==> src/rtl/riscv_pkg.sv <==
// Shared RV32I constants and MEM-stage types.
package riscv_pkg;

  localparam logic [6:0] OP_LOAD  = 7'b0000011;
  localparam logic [6:0] OP_STORE = 7'b0100011;

  localparam logic [2:0] F3_B  = 3'b000;
  localparam logic [2:0] F3_H  = 3'b001;
  localparam logic [2:0] F3_W  = 3'b010;
  localparam logic [2:0] F3_BU = 3'b100;
  localparam logic [2:0] F3_HU = 3'b101;

  typedef enum logic [1:0] {
    IDLE = 2'd0,
    REQ  = 2'd1,
    WAIT = 2'd2,
    DONE = 2'd3
  } mem_state_t;

  // Instruction fields held for the whole memory transaction.
  typedef struct packed {
    logic [31:0] alu;
    logic [4:0]  rd;
    logic        regwrite;
    logic [6:0]  op;
    logic [2:0]  funct3;
    logic        we;
    logic [31:0] wdata;
    logic [3:0]  wstrb;
  } mem_cap_t;

  // Legal size code for the access kind, and natural alignment for that size.
  function automatic logic access_legal(input logic is_load, input logic [2:0] f3,
                                        input logic [1:0] a);
    logic f3_ok;
    logic size_ok;
    f3_ok = is_load ? (f3 != 3'b011 && f3 != 3'b110 && f3 != 3'b111) : (f3 < 3'b011);
    case (f3[1:0])
      2'b01:   size_ok = ~a[0];
      2'b10:   size_ok = (a == 2'b00);
      default: size_ok = 1'b1;
    endcase
    return f3_ok & size_ok;
  endfunction

endpackage

==> src/rtl/load_align.sv <==
// Extracts the addressed byte/halfword from a raw load word and extends it.
module load_align
  import riscv_pkg::*;
(
  input  logic [31:0] rdata,
  input  logic [1:0]  addr_lo,
  input  logic [2:0]  funct3,
  output logic [31:0] data
);

  logic [31:0] byte_sh;
  logic [31:0] half_sh;

  // Shift the addressed lane down, then sign/zero-extend by access type.
  always_comb begin
    byte_sh = rdata >> {addr_lo, 3'b000};
    half_sh = rdata >> {addr_lo[1], 4'b0000};
    case (funct3)
      F3_B:    data = {{24{byte_sh[7]}}, byte_sh[7:0]};
      F3_H:    data = {{16{half_sh[15]}}, half_sh[15:0]};
      F3_W:    data = rdata;
      F3_BU:   data = {24'h0, byte_sh[7:0]};
      F3_HU:   data = {16'h0, half_sh[15:0]};
      default: data = 32'h0;
    endcase
  end

endmodule

==> src/rtl/mem_access_stage.sv <==
// RV32I MEM stage: issues one load/store at a time, stalls upstream while it
// is outstanding, and forwards ALU results untouched.
module mem_access_stage
  import riscv_pkg::*;
#(
  parameter int ADDR_W = 32
) (
  input  logic              clk,
  input  logic              reset,
  input  logic              in_valid,
  input  logic [31:0]       alu_in,
  input  logic [31:0]       store_data_in,
  input  logic [4:0]        rd_in,
  input  logic              regwrite_in,
  input  logic [6:0]        op_in,
  input  logic [2:0]        funct3_in,
  output logic              stall_o,
  output logic              mem_req_valid,
  input  logic              mem_req_ready,
  output logic              mem_req_we,
  output logic [ADDR_W-1:0] mem_req_addr,
  output logic [31:0]       mem_req_wdata,
  output logic [3:0]        mem_req_wstrb,
  input  logic              mem_rsp_valid,
  input  logic [31:0]       mem_rsp_rdata,
  output logic              out_valid,
  output logic [31:0]       dm_out,
  output logic [31:0]       alu_out,
  output logic [4:0]        rd_out,
  output logic              regwrite_out,
  output logic [6:0]        op_out,
  output logic              misalign_o
);

  mem_state_t  state, state_nxt;
  mem_cap_t    cap;
  logic [31:0] dm_q;
  logic        is_load_in, is_store_in, is_mem_in, legal_in, take, drop;
  logic [3:0]  wstrb_in;
  logic [31:0] wdata_in;
  logic [31:0] ld_data;

  assign is_load_in  = (op_in == OP_LOAD);
  assign is_store_in = (op_in == OP_STORE);
  assign is_mem_in   = in_valid & (is_load_in | is_store_in);
  assign legal_in    = access_legal(is_load_in, funct3_in, alu_in[1:0]);
  assign take        = (state == IDLE) & is_mem_in & legal_in;
  assign drop        = (state == IDLE) & is_mem_in & ~legal_in;

  // Replicate store data across byte lanes and build the matching strobe.
  always_comb begin
    wstrb_in = 4'b1111;
    wdata_in = store_data_in;
    case (funct3_in[1:0])
      2'b00: begin
        wstrb_in = 4'b0001 << alu_in[1:0];
        wdata_in = {4{store_data_in[7:0]}};
      end
      2'b01: begin
        wstrb_in = 4'b0011 << alu_in[1:0];
        wdata_in = {2{store_data_in[15:0]}};
      end
      default: ;
    endcase
  end

  load_align u_load_align (
    .rdata   (mem_rsp_rdata),
    .addr_lo (cap.alu[1:0]),
    .funct3  (cap.funct3),
    .data    (ld_data)
  );

  // State register; reset abandons any transaction in flight.
  always_ff @(posedge clk or posedge reset) begin
    if (reset) state <= IDLE;
    else       state <= state_nxt;
  end

  // Next state: responses only count while waiting for one.
  always_comb begin
    state_nxt = state;
    case (state)
      IDLE: if (take)          state_nxt = REQ;
      REQ:  if (mem_req_ready) state_nxt = cap.we ? DONE : WAIT;
      WAIT: if (mem_rsp_valid) state_nxt = DONE;
      DONE:                    state_nxt = IDLE;
      default:                 state_nxt = IDLE;
    endcase
  end

  // Capture the instruction on acceptance and the aligned word on response.
  always_ff @(posedge clk or posedge reset) begin
    if (reset) begin
      cap  <= '0;
      dm_q <= '0;
    end else begin
      if (take) begin
        cap.alu      <= alu_in;
        cap.rd       <= rd_in;
        cap.regwrite <= regwrite_in;
        cap.op       <= op_in;
        cap.funct3   <= funct3_in;
        cap.we       <= is_store_in;
        cap.wdata    <= is_store_in ? wdata_in : 32'h0;
        cap.wstrb    <= is_store_in ? wstrb_in : 4'h0;
        dm_q         <= '0;
      end
      if (state == WAIT && mem_rsp_valid) dm_q <= ld_data;
    end
  end

  // Outputs: pass-through in IDLE, captured fields in DONE, silent otherwise.
  always_comb begin
    out_valid     = 1'b0;
    alu_out       = alu_in;
    rd_out        = rd_in;
    regwrite_out  = regwrite_in;
    op_out        = op_in;
    dm_out        = 32'h0;
    stall_o       = 1'b0;
    misalign_o    = 1'b0;
    mem_req_valid = 1'b0;
    case (state)
      IDLE: begin
        out_valid = in_valid & ~take;
        stall_o   = take;
        if (drop) begin
          regwrite_out = 1'b0;
          misalign_o   = 1'b1;
        end
      end
      REQ: begin
        mem_req_valid = 1'b1;
        stall_o       = 1'b1;
      end
      WAIT: stall_o = 1'b1;
      DONE: begin
        out_valid    = 1'b1;
        alu_out      = cap.alu;
        rd_out       = cap.rd;
        regwrite_out = cap.regwrite;
        op_out       = cap.op;
        dm_out       = dm_q;
      end
      default: ;
    endcase
  end

  assign mem_req_we    = cap.we;
  assign mem_req_addr  = {cap.alu[ADDR_W-1:2], 2'b00};
  assign mem_req_wdata = cap.wdata;
  assign mem_req_wstrb = cap.wstrb;

endmodule

==> config.mk <==
export PLATFORM = asap7
export DESIGN_NAME = mem_access_stage
export DESIGN_NICKNAME = d
export VERILOG_FILES = /design/src/rtl/riscv_pkg.sv /design/src/rtl/load_align.sv /design/src/rtl/mem_access_stage.sv
export SDC_FILE = /design/constraint.sdc
export NUM_CORES = 1
export LEC_CHECK = 0
export BUFFER_PORTS_ARGS = -buffer_cell BUFx2_ASAP7_75t_R
export CAP_MARGIN = 20
export CELL_PAD_IN_SITES_DETAIL_PLACEMENT = 2
export CELL_PAD_IN_SITES_GLOBAL_PLACEMENT = 2
export CORE_MARGIN = 3
export CORE_UTILIZATION = 35
export CORNER = TC
export DETAILED_ROUTE_END_ITERATION = 12
export PLACE_DENSITY_LB_ADDON = 0.1
export SLEW_MARGIN = 25
export SYNTH_ARGS = -nofsm -noshare
export SYNTH_HDL_FRONTEND = slang
export SYNTH_SLANG_ARGS = --single-unit
==> constraint.sdc <==
# times in ps, capacitances in fF
create_clock -name clk -period 630 [get_ports clk]
set_clock_uncertainty 15 [all_clocks]
set_input_delay 0 -clock clk [delete_from_list [all_inputs] [get_ports clk]]
set_output_delay 0 -clock clk [all_outputs]
set_load 1 [all_outputs]
==> flow_summary.ini, run 1 <==
[setup_path]
cp.required_ps = 680
r2r_start = cap[54]
crit_arrival_ps = 551
critical_path.max_fanout = 20
worstRegToRegCells = 7
end_kind = flop
critical_path_class = reg -> reg
ff2ff_setup_slack_ps = 129
r2r-end = dm_q[26]
crit_path_start_kind = flop
startpoint = cap[54]

[floorplanning]
core_um2 = 302
die_h_um = 23.5
start_util = 0.356
dieArea_um2 = 553
row_count = 64
ios = 267
die_x_um = 23.5

[clock_tree]
cts_tree = done
clk_latency_ps = 84
cts_made_buffers = 17
cts_root_buf = BUFx4
htree_num_levels = 4
clkSinkCount = 119
clkTransAtPathRegs_ps = 15
cts_setup_buffers = 0
clockBufferDepth = 2

[min_path]
hold_depth = 7
hp-class = in -> reg
min_to = mem_req_wdata[5]
min_from = store_data_in[5]

[final_layout]
fin_nets = 1668
synthToLayoutAreaGrowth_pct = 53.0
fillers = 2329
finish.utilization = 0.544
drive_above_1_share = 0.596
multiInputGateArea_um2 = 49.1
regArea_um2 = 45.1
antenna-diode-count = 0

[synthesis]
ys_ff_latch = 119
yosysWarnings = 1
yosys_most_used_dff = DFFASRHQNx1
yosysUniqueCellTypes = 29
synth.avg_cell_area_um2 = 0.130
syn_area_um2 = 108
seq_area_frac_synth = 0.420
synthArstFlopShare = 1.00
syn_inst = 829

[route]
wl_per_cell_um = 3.25
via_count = 11700
drt_pass1_iterations = 6
via_per_inst = 6.94
wl_mm = 5.49
drc = 0
drtIter0Drc = 260
antenna_left = 0

[global_routing]
grt_pass1_vias = 10100
grt_start_max_net_pins = 64
grt_pass1_wl_mm = 6.40
grt_overflow = 0
grt_usage = 0.0935

[run]
drv_cap = 0

[sta]
relSlewSlack = 0.345
finalSetupViolations = 0
fmax_ghz = 2.00
tightest_slew_ps = 210
hold_viol = 0
drv_slew = 0
post-route-period-util = 0.795
finalSetupTns_ps = 0
post-route-min-period_ps = 501
rsz0062_at_grt = no

[power]
power_density_nw_per_um2 = 4820
leakage_nw = 148
peakVddDrop_mv = 1.79

[outcome]
outcome = completed

[placement]
dp_hpwl_mm = 2.95
io_buffers = 264
gp_congestion = 0.555
## layout make-up
cell class                 instances  share of cell area
clock buffer                      23              0.0268
clock inverter                     6             0.00293
inverter                          80              0.0215
multi-input combinational        499               0.298
sequential                       119               0.274
tap                              128              0.0227
tie                              121              0.0322
timing repair buffer             713               0.321
## synthesized netlist by cell type (4+ instances only)
library cell / n / share of area
INVx1: 80 / 0.033
OR3x1: 4 / 0.0033
AO221x1: 24 / 0.033
AO22x2: 12 / 0.016
OA211x2: 9 / 0.0098
AO222x2: 6 / 0.0098
OR2x2: 43 / 0.035
OA21x2: 45 / 0.043
AOI21x1: 16 / 0.017
AND2x2: 72 / 0.059
BUFx3: 6 / 0.0049
NOR2x1: 82 / 0.067
BUFx2: 119 / 0.081
NAND2x1: 16 / 0.013
DFFASRHQNx1: 119 / 0.42
AO21x1: 109 / 0.089
AND3x1: 15 / 0.012
AO32x1: 36 / 0.039
## where the power goes
group / internal, mW / switching (mW) / total (mW)
combinational: 0.158 / 0.148 / 0.307
clock: 0.147 / 0.0993 / 0.246
sequential: 0.209 / 0.0307 / 0.240
total: 0.514 / 0.278 / 0.792
## layer usage
metal | wire length [µm] | vias up | part of all wire | global-route usage
M1 | - | 4059 | - | -
M5 | 387 | 6 | 0.070 | 0.0472
M6 | 0 | 0 | 0 | 0
M7 | 0 | - | 0 | 0
M4 | 546 | 236 | 0.099 | 0.0458
M3 | 2880 | 896 | 0.52 | 0.195
M2 | 1680 | 6531 | 0.31 | 0.168
## sequential cells by signal, summed over array words and instances (netlist names)
register and flops:
mem_req_we 1, cap 18, mem_req_wdata 32, state 2, mem_req_wstrb 4, dm_q 32, mem_req_addr 30
## placed cells by master (no fill, tap or decap), drive strengths merged
master	Yosys	final
BUF	129	736
DFFASRHQN	119	119
TIEHI	1	119
AO21	109	109
INV	80	86
NOR2	82	82
AND2	72	72
OA21	45	45
OR2	43	43
AO32	36	36
AO221	24	24
NAND2	16	16
AOI21	16	16
AND3	15	15
AO22	13	13
OA211	9	9
AO222	6	6
OR3	4	4
AND4	2	2
NOR3	2	2
OAI21	2	2
TIELO	1	2
OR4	1	1
AND5	1	1
OAI22	1	1
## cells by family after synthesis
group                  share of synthesized area
buffers and inverters                      0.123
other                                   0.000814
AND/OR/NAND/NOR                            0.196
AO/OA/AOI/OAI                              0.261
flip-flops                                 0.420
## timing repair
item,4_1_cts,5_1_grt
endpoints found under the setup margin,0,0
hold buffers,252,187
gates resized for setup,0,0
hold endpoints to repair,185,65
## worst max path at each step
stage | slack (ps) | cells after the start | end
2_1_floorplan | 296 | 1 | cap[37]
3_3_place_gp | 198 | 5 | dm_q[19]
3_5_place_dp | 195 | 5 | dm_q[21]
4_1_cts | 183 | 6 | stall_o
5_1_grt | 123 | 7 | dm_q[26]
6_report | 129 | 7 | dm_q[26]
## critical path, cell delays in order, from the launching register on
cell         delay [ps]
DFFASRHQNx1          97
INVx1                78
AO21x1               85
AO32x1               87
AO221x1              43
BUFx2                21
AO32x1               25
BUFx2                21
## metrics by stage
stage	worst slack, ps	cell area [µm²]	hold slack (ps)	power, mW	cells
after floorplan	296	113	-7.70	0.403	948
after global placement	198	127	12.5	0.462	1217
after detailed placement	195	128	2.62	0.466	1221
after CTS	183	151	-52.0	0.740	1502
after global routing	123	164	-1.18	0.817	1689
final	129	164	2.77	0.792	1689
No activity file was read; power rests on OpenSTA's default activity.
==> run 2, diff against run 1 <==
--- a/config.mk
+++ b/config.mk
@@ -10,7 +10,7 @@
 export CELL_PAD_IN_SITES_DETAIL_PLACEMENT = 2
 export CELL_PAD_IN_SITES_GLOBAL_PLACEMENT = 2
 export CORE_MARGIN = 3
-export CORE_UTILIZATION = 35
+export CORE_UTILIZATION = 30
 export CORNER = TC
 export DETAILED_ROUTE_END_ITERATION = 12
 export PLACE_DENSITY_LB_ADDON = 0.1
==> constraint.sdc (replaced) <==
# times in ps, capacitances in fF
create_clock -name clk -period 430 [get_ports clk]
set_clock_uncertainty 15 [all_clocks]
set_input_delay 0 -clock clk [delete_from_list [all_inputs] [get_ports clk]]
set_output_delay 0 -clock clk [all_outputs]
set_load 1 [all_outputs]
==> run 2 against run 1 <==
Largest cell class unchanged. Wire length down 13%. Final cell count up 1.0%. Core utilization down 7.5 points. Combinational power up 43%. Sequential share of layout area down 0.090 points. Critical path type is now reg -> out. Largest power group unchanged.
==> flow_summary.ini, run 2 (synthesis gave the netlist of run 1 again) <==
[outcome]
outcome = completed

[final_layout]
fin_nets = 1673
antenna-diode-count = 0
final_common_cell = BUFx2
synthToLayoutAreaGrowth_pct = 53.5
most-common-layout-cells = BUFx2, DFFASRHQNx1, TIEHIx1, AO21x1, NOR2x1
drive_above_1_share = 0.598

[route]
via_per_inst = 6.40
wl_mm = 4.79
drc = 0
wl_per_cell_um = 2.81
via_count = 10900
drtIter0Drc = 166
drt_pass1_iterations = 4
antenna_left = 0

[global_routing]
grt_start_max_net_pins = 66
grt_usage = 0.0809
grt_pass1_wl_mm = 6.13
grt_pass1_vias = 9955
grt_overflow = 0

[power]
p_sw_frac = 0.341
power_density_nw_per_um2 = 6900
clkPwrFrac = 0.310
finalPower_mw = 1.14
pwr-share-comb = 0.387
p_switching_mw = 0.388
internal-power_mw = 0.750
peakVddDrop_mv = 2.72
seqPwrFrac = 0.304
leakage_nw = 148

[run]
drv_cap = 0

[placement]
dp_hpwl_mm = 2.99
gp_congestion = 0.565
io_buffers = 264

[floorplanning]
die_x_um = 24.9
start_util = 0.305
row_count = 69
core_um2 = 352
die_h_um = 24.9
ios = 267
dieArea_um2 = 622

[setup_path]
crit_arrival_ps = 361
critical_path_class = reg -> out
cp.required_ps = 415
end_kind = output port
crit_path_start_kind = flop
critical_path.max_fanout = 65

[clock_tree]
cts_root_buf = BUFx4
cts_hold_buf = 256
clkTransAtPathRegs_ps = 16
clkSinkCount = 119
cts_tree = done
clk_latency_ps = 86
cts_made_buffers = 17
cts_setup_buffers = 0
htree_num_levels = 4
clockBufferDepth = 2

[sta]
fmax_ghz = 2.66
hold_viol = 0
finalSetupViolations = 0
post-route-min-period_ps = 376
drv_slew = 0
rsz0062_at_grt = no
post-route-period-util = 0.874
finalSetupTns_ps = 0
tightest_slew_ps = 153
relSlewSlack = 0.522

[min_path]
hp-class = in -> async
==> run 2: metal layers <==
| layer | track usage | routed length [µm] |
|---|---|---|
| M2 | 0.147 | 1590 |
| M7 | 0 | 0 |
| M3 | 0.167 | 2450 |
| M4 | 0.0432 | 431 |
| M5 | 0.0384 | 314 |
| M6 | 0 | 0 |
==> run 2: critical path, stage by stage, from the launching register on <==
cell and delay, ps:
DFFASRHQNx1 78, AND3x1 43, INVx1 19, OR3x1 38
BUFx6f 37, AO21x1 33, BUFx2 22
==> run 2: power groups by stage <==
stage	clock network [mW]	logic [mW]	registers [mW]
floorplan	0	0.244	0.347
global placement	0	0.334	0.351
detailed placement	0	0.335	0.351
CTS	0.358	0.383	0.346
global route	0.369	0.465	0.349
finish	0.352	0.440	0.346
==> run 2: final timing paths <==
| kind | from | endpoint | slack, ps | depth (start not counted) |
|---|---|---|---|---|
| max reg2reg | cap[54] | dm_q[21] | 61 | 7 |
| max | state[0] | out_valid | 54 | 6 |
| min reg2reg | cap[41] | cap[41] | 43 | 1 |
| min in group clk | mem_rsp_rdata[24] | dm_q[0] | 6 | 6 |
| max in group asynchronous | reset | dm_q[23] | 330 | 7 |
| min | reset | cap[52] | 3 | 7 |
==> run 2: per-stage QoR <==
step | utilization | cell area (µm²) | worst slack, ps | cells | hold WS, ps
global route | 0.469 | 165 | 33.6 | 1706 | 1.04
detailed placement | 0.363 | 128 | 108 | 1235 | 12.1
floorplan | - | 113 | 95.9 | 948 | -7.70
CTS | 0.431 | 152 | 43.9 | 1522 | -52.1
finish | 0.469 | 165 | 54.1 | 1706 | 2.74
global placement | 0.363 | 128 | 111 | 1235 | 12.3
==> run 2: layout make-up <==
class | instances | area, µm²
Tie cell | 121 | 5.29
Fill cell | 2559 | 187
Clock inverter | 6 | 0.481
Timing Repair Buffer | 718 | 53.1
Multi-Input combinational cell | 499 | 49.1
Sequential cell | 119 | 45.1
Tap cell | 138 | 4.02
Inverter | 80 | 3.53
Clock buffer | 25 | 4.42
==> run 3, diff against run 2 <==
--- a/config.mk
+++ b/config.mk
@@ -5,6 +5,7 @@
 export SDC_FILE = /design/constraint.sdc
 export NUM_CORES = 1
 export LEC_CHECK = 0
+export ABC_AREA = 1
 export BUFFER_PORTS_ARGS = -buffer_cell BUFx2_ASAP7_75t_R
 export CAP_MARGIN = 20
 export CELL_PAD_IN_SITES_DETAIL_PLACEMENT = 2
==> run 3 against run 2 <==
Global-route usage is 0.63 points lower. Clock-buffer cell count increased by 3. Final cell count is 14% higher. Via count up 5.9%. Critical endpoint is now dm_out[24]. Largest cell class is now multi-input combinational cells. Largest power group unchanged.
==> flow_summary.ini, run 3 <==
[outcome]
outcome = completed

[synthesis]
syn_inst = 976
synthArstFlopShare = 1.00
yosys.area.top_type_share = 0.367
yosysWarnings = 1
seq_area_frac_synth = 0.367
ys_top_cells_by_area = DFFASRHQNx1, OAI21x1, NOR2x1
yosysMostFrequentCell = OAI21x1
synth_top_cell_by_area = DFFASRHQNx1
synth.avg_cell_area_um2 = 0.126
yosysUniqueCellTypes = 26
syn_area_um2 = 123
yosys_most_used_dff = DFFASRHQNx1
synthTopCellsByCount = OAI21x1, NOR2x1, DFFASRHQNx1, BUFx2
ys_ff_latch = 119

[clock_tree]
cts_resized = 0
clk_latency_ps = 86
cts_root_buf = BUFx4
cts_tree = done
htree_num_levels = 4
clkTransAtPathRegs_ps = 14
cts_setup_buffers = 0
clockBufferDepth = 2
clkSinkCount = 119
cts_made_buffers = 17

[setup_path]
critPathBufInv = 3
cpPeakStageDelay_ps = 82
end_kind = output port
critical_path_class = reg -> out
crit_arrival_ps = 374
cp_cell_sequence = NOR2x1, INVx3, BUFx6f, NOR2x1, BUFx2
cp.required_ps = 415
cp_common_cell = NOR2x1
crit_family = buffers and inverters
critical_path.max_fanout = 33
cp_slowest_cell = DFFASRHQNx1
crit_path_start_kind = flop

[min_path]
hp-class = in -> reg

[global_routing]
grt_overflow = 0
grt_pass1_wl_mm = 6.41
grt_pass1_vias = 10700
grt_start_max_net_pins = 71
grt_usage = 0.0746

[placement]
gp_congestion = 0.543
dp.cells = 1394
dp_hpwl_mm = 3.12
io_buffers = 264

[run]
drv_cap = 0

[floorplanning]
ios = 267
dieArea_um2 = 689
row_count = 74
core_um2 = 404
die_x_um = 26.3
start_util = 0.305
die_h_um = 26.3

[final_layout]
final_cell_count_no_fill = 1942
fin_nets = 1898
drive_above_1_share = 0.513
final_common_cell = BUFx2
synthToLayoutAreaGrowth_pct = 52.0
finish.utilization = 0.464
most-common-layout-cells = BUFx2, OAI21x1, NOR2x1, DFFASRHQNx1, TIEHIx1
antenna-diode-count = 0

[sta]
finalSetupViolations = 0
hold_viol = 0
post-route-period-util = 0.906
fmax_ghz = 2.57
tightest_slew_ps = 174
rsz0062_at_grt = no
drv_slew = 0
post-route-min-period_ps = 389
relSlewSlack = 0.457
finalSetupTns_ps = 0

[power]
peakVddDrop_mv = 2.12
leakage_nw = 165
power_density_nw_per_um2 = 5970

[route]
wl_per_cell_um = 2.47
via_count = 11600
wl_mm = 4.80
drtIter0Drc = 158
drt_pass1_iterations = 4
via_per_inst = 5.95
antenna_left = 0
drc = 0
-- run 3: cell count changes after synthesis, moves of 15 or more --
cell     before  now
INVx1        80   96
NOR2x1       82  145
OR2x2        43    0
NOR3x1        2   36
AO221x1      24    0
AO32x1       36    0
NAND2x1      16   78
OAI21x1       2  154
BUFx2       119  104
OA21x2       45    2
-- run 3: routing by layer --
metal / vias to the layer above / wire (µm) / track usage
M4: 157 / 492 / 0.0463
M1: 4523 / - / -
M3: 494 / 2360 / 0.144
M5: 0 / 236 / 0.0298
M2: 6385 / 1710 / 0.146
M6: 0 / 0 / 0
M7: - / 0 / 0
-- run 3: final cells by class --
cell class,count,area (µm²)
Multi-Input combinational cell,625,63.2
Tap cell,148,4.32
Sequential cell,119,45.1
Tie cell,121,5.29
Timing Repair Buffer,799,59.4
Clock buffer,28,5.10
Clock inverter,4,0.321
Fill cell,2978,216
Inverter,98,4.37
-- run 3: worst paths after layout --
| kind | depth (start not counted) | end | slack, ps | start |
|---|---|---|---|---|
| setup / recovery | 5 | dm_out[24] | 41 | state[0] |
| hold / removal | 8 | dm_q[0] | 5 | mem_rsp_rdata[24] |
| setup reg to reg | 10 | dm_q[4] | 50 | cap[38] |
| hold reg to reg | 1 | dm_q[6] | 43 | dm_q[6] |
| max in group asynchronous | 9 | mem_req_addr[12] | 300 | reset |
| min in group asynchronous | 8 | mem_req_wdata[1] | 12 | reset |
-- run 3: stage by stage --
| stage | cell area, µm² | worst slack (ps) | hold WS (ps) | power, mW |
|---|---|---|---|---|
| final | 187 | 40.6 | 4.97 | 1.12 |
| after global placement | 144 | 84.6 | 15.0 | 0.665 |
| after detailed placement | 144 | 82.7 | 15.3 | 0.666 |
| after floorplan | 128 | 95.9 | -6.24 | 0.544 |
| after global routing | 187 | 17.1 | 0.938 | 1.17 |
| after CTS | 170 | 37.4 | -62.1 | 1.09 |
-- run 3: cells by family (layout without fill, tap and decap cells) --
group / Yosys count / after routing / share of synthesized area
compound gates: 267 / 267 / 0.232
buf+inv: 230 / 929 / 0.119
flops: 119 / 119 / 0.367
other cells: 2 / 121 / 0.000711
simple gates: 358 / 358 / 0.281
-- run 3: timing repair --
item,4_1_cts,5_1_grt
endpoints found under the hold margin,166,100
hold buffers,286,228
endpoints found under the setup margin,0,0
-- run 3: where the power goes --
part | switching (mW) | internal, mW | leakage (nW)
clock network | 0.146 | 0.242 | 7.78
registers | 0.0242 | 0.247 | 17.9
logic | 0.256 | 0.201 | 140
-- run 3: worst reg2reg max path: stages, from the launching register on --
cell	delay, ps
DFFASRHQNx1	82
INVx1	35
AND3x1	56
BUFx3	50
NAND2x1	16
BUFx2	22
NAND2x1	14
BUFx2	21
OAI21x1	10
BUFx2	29
OAI21x1	8
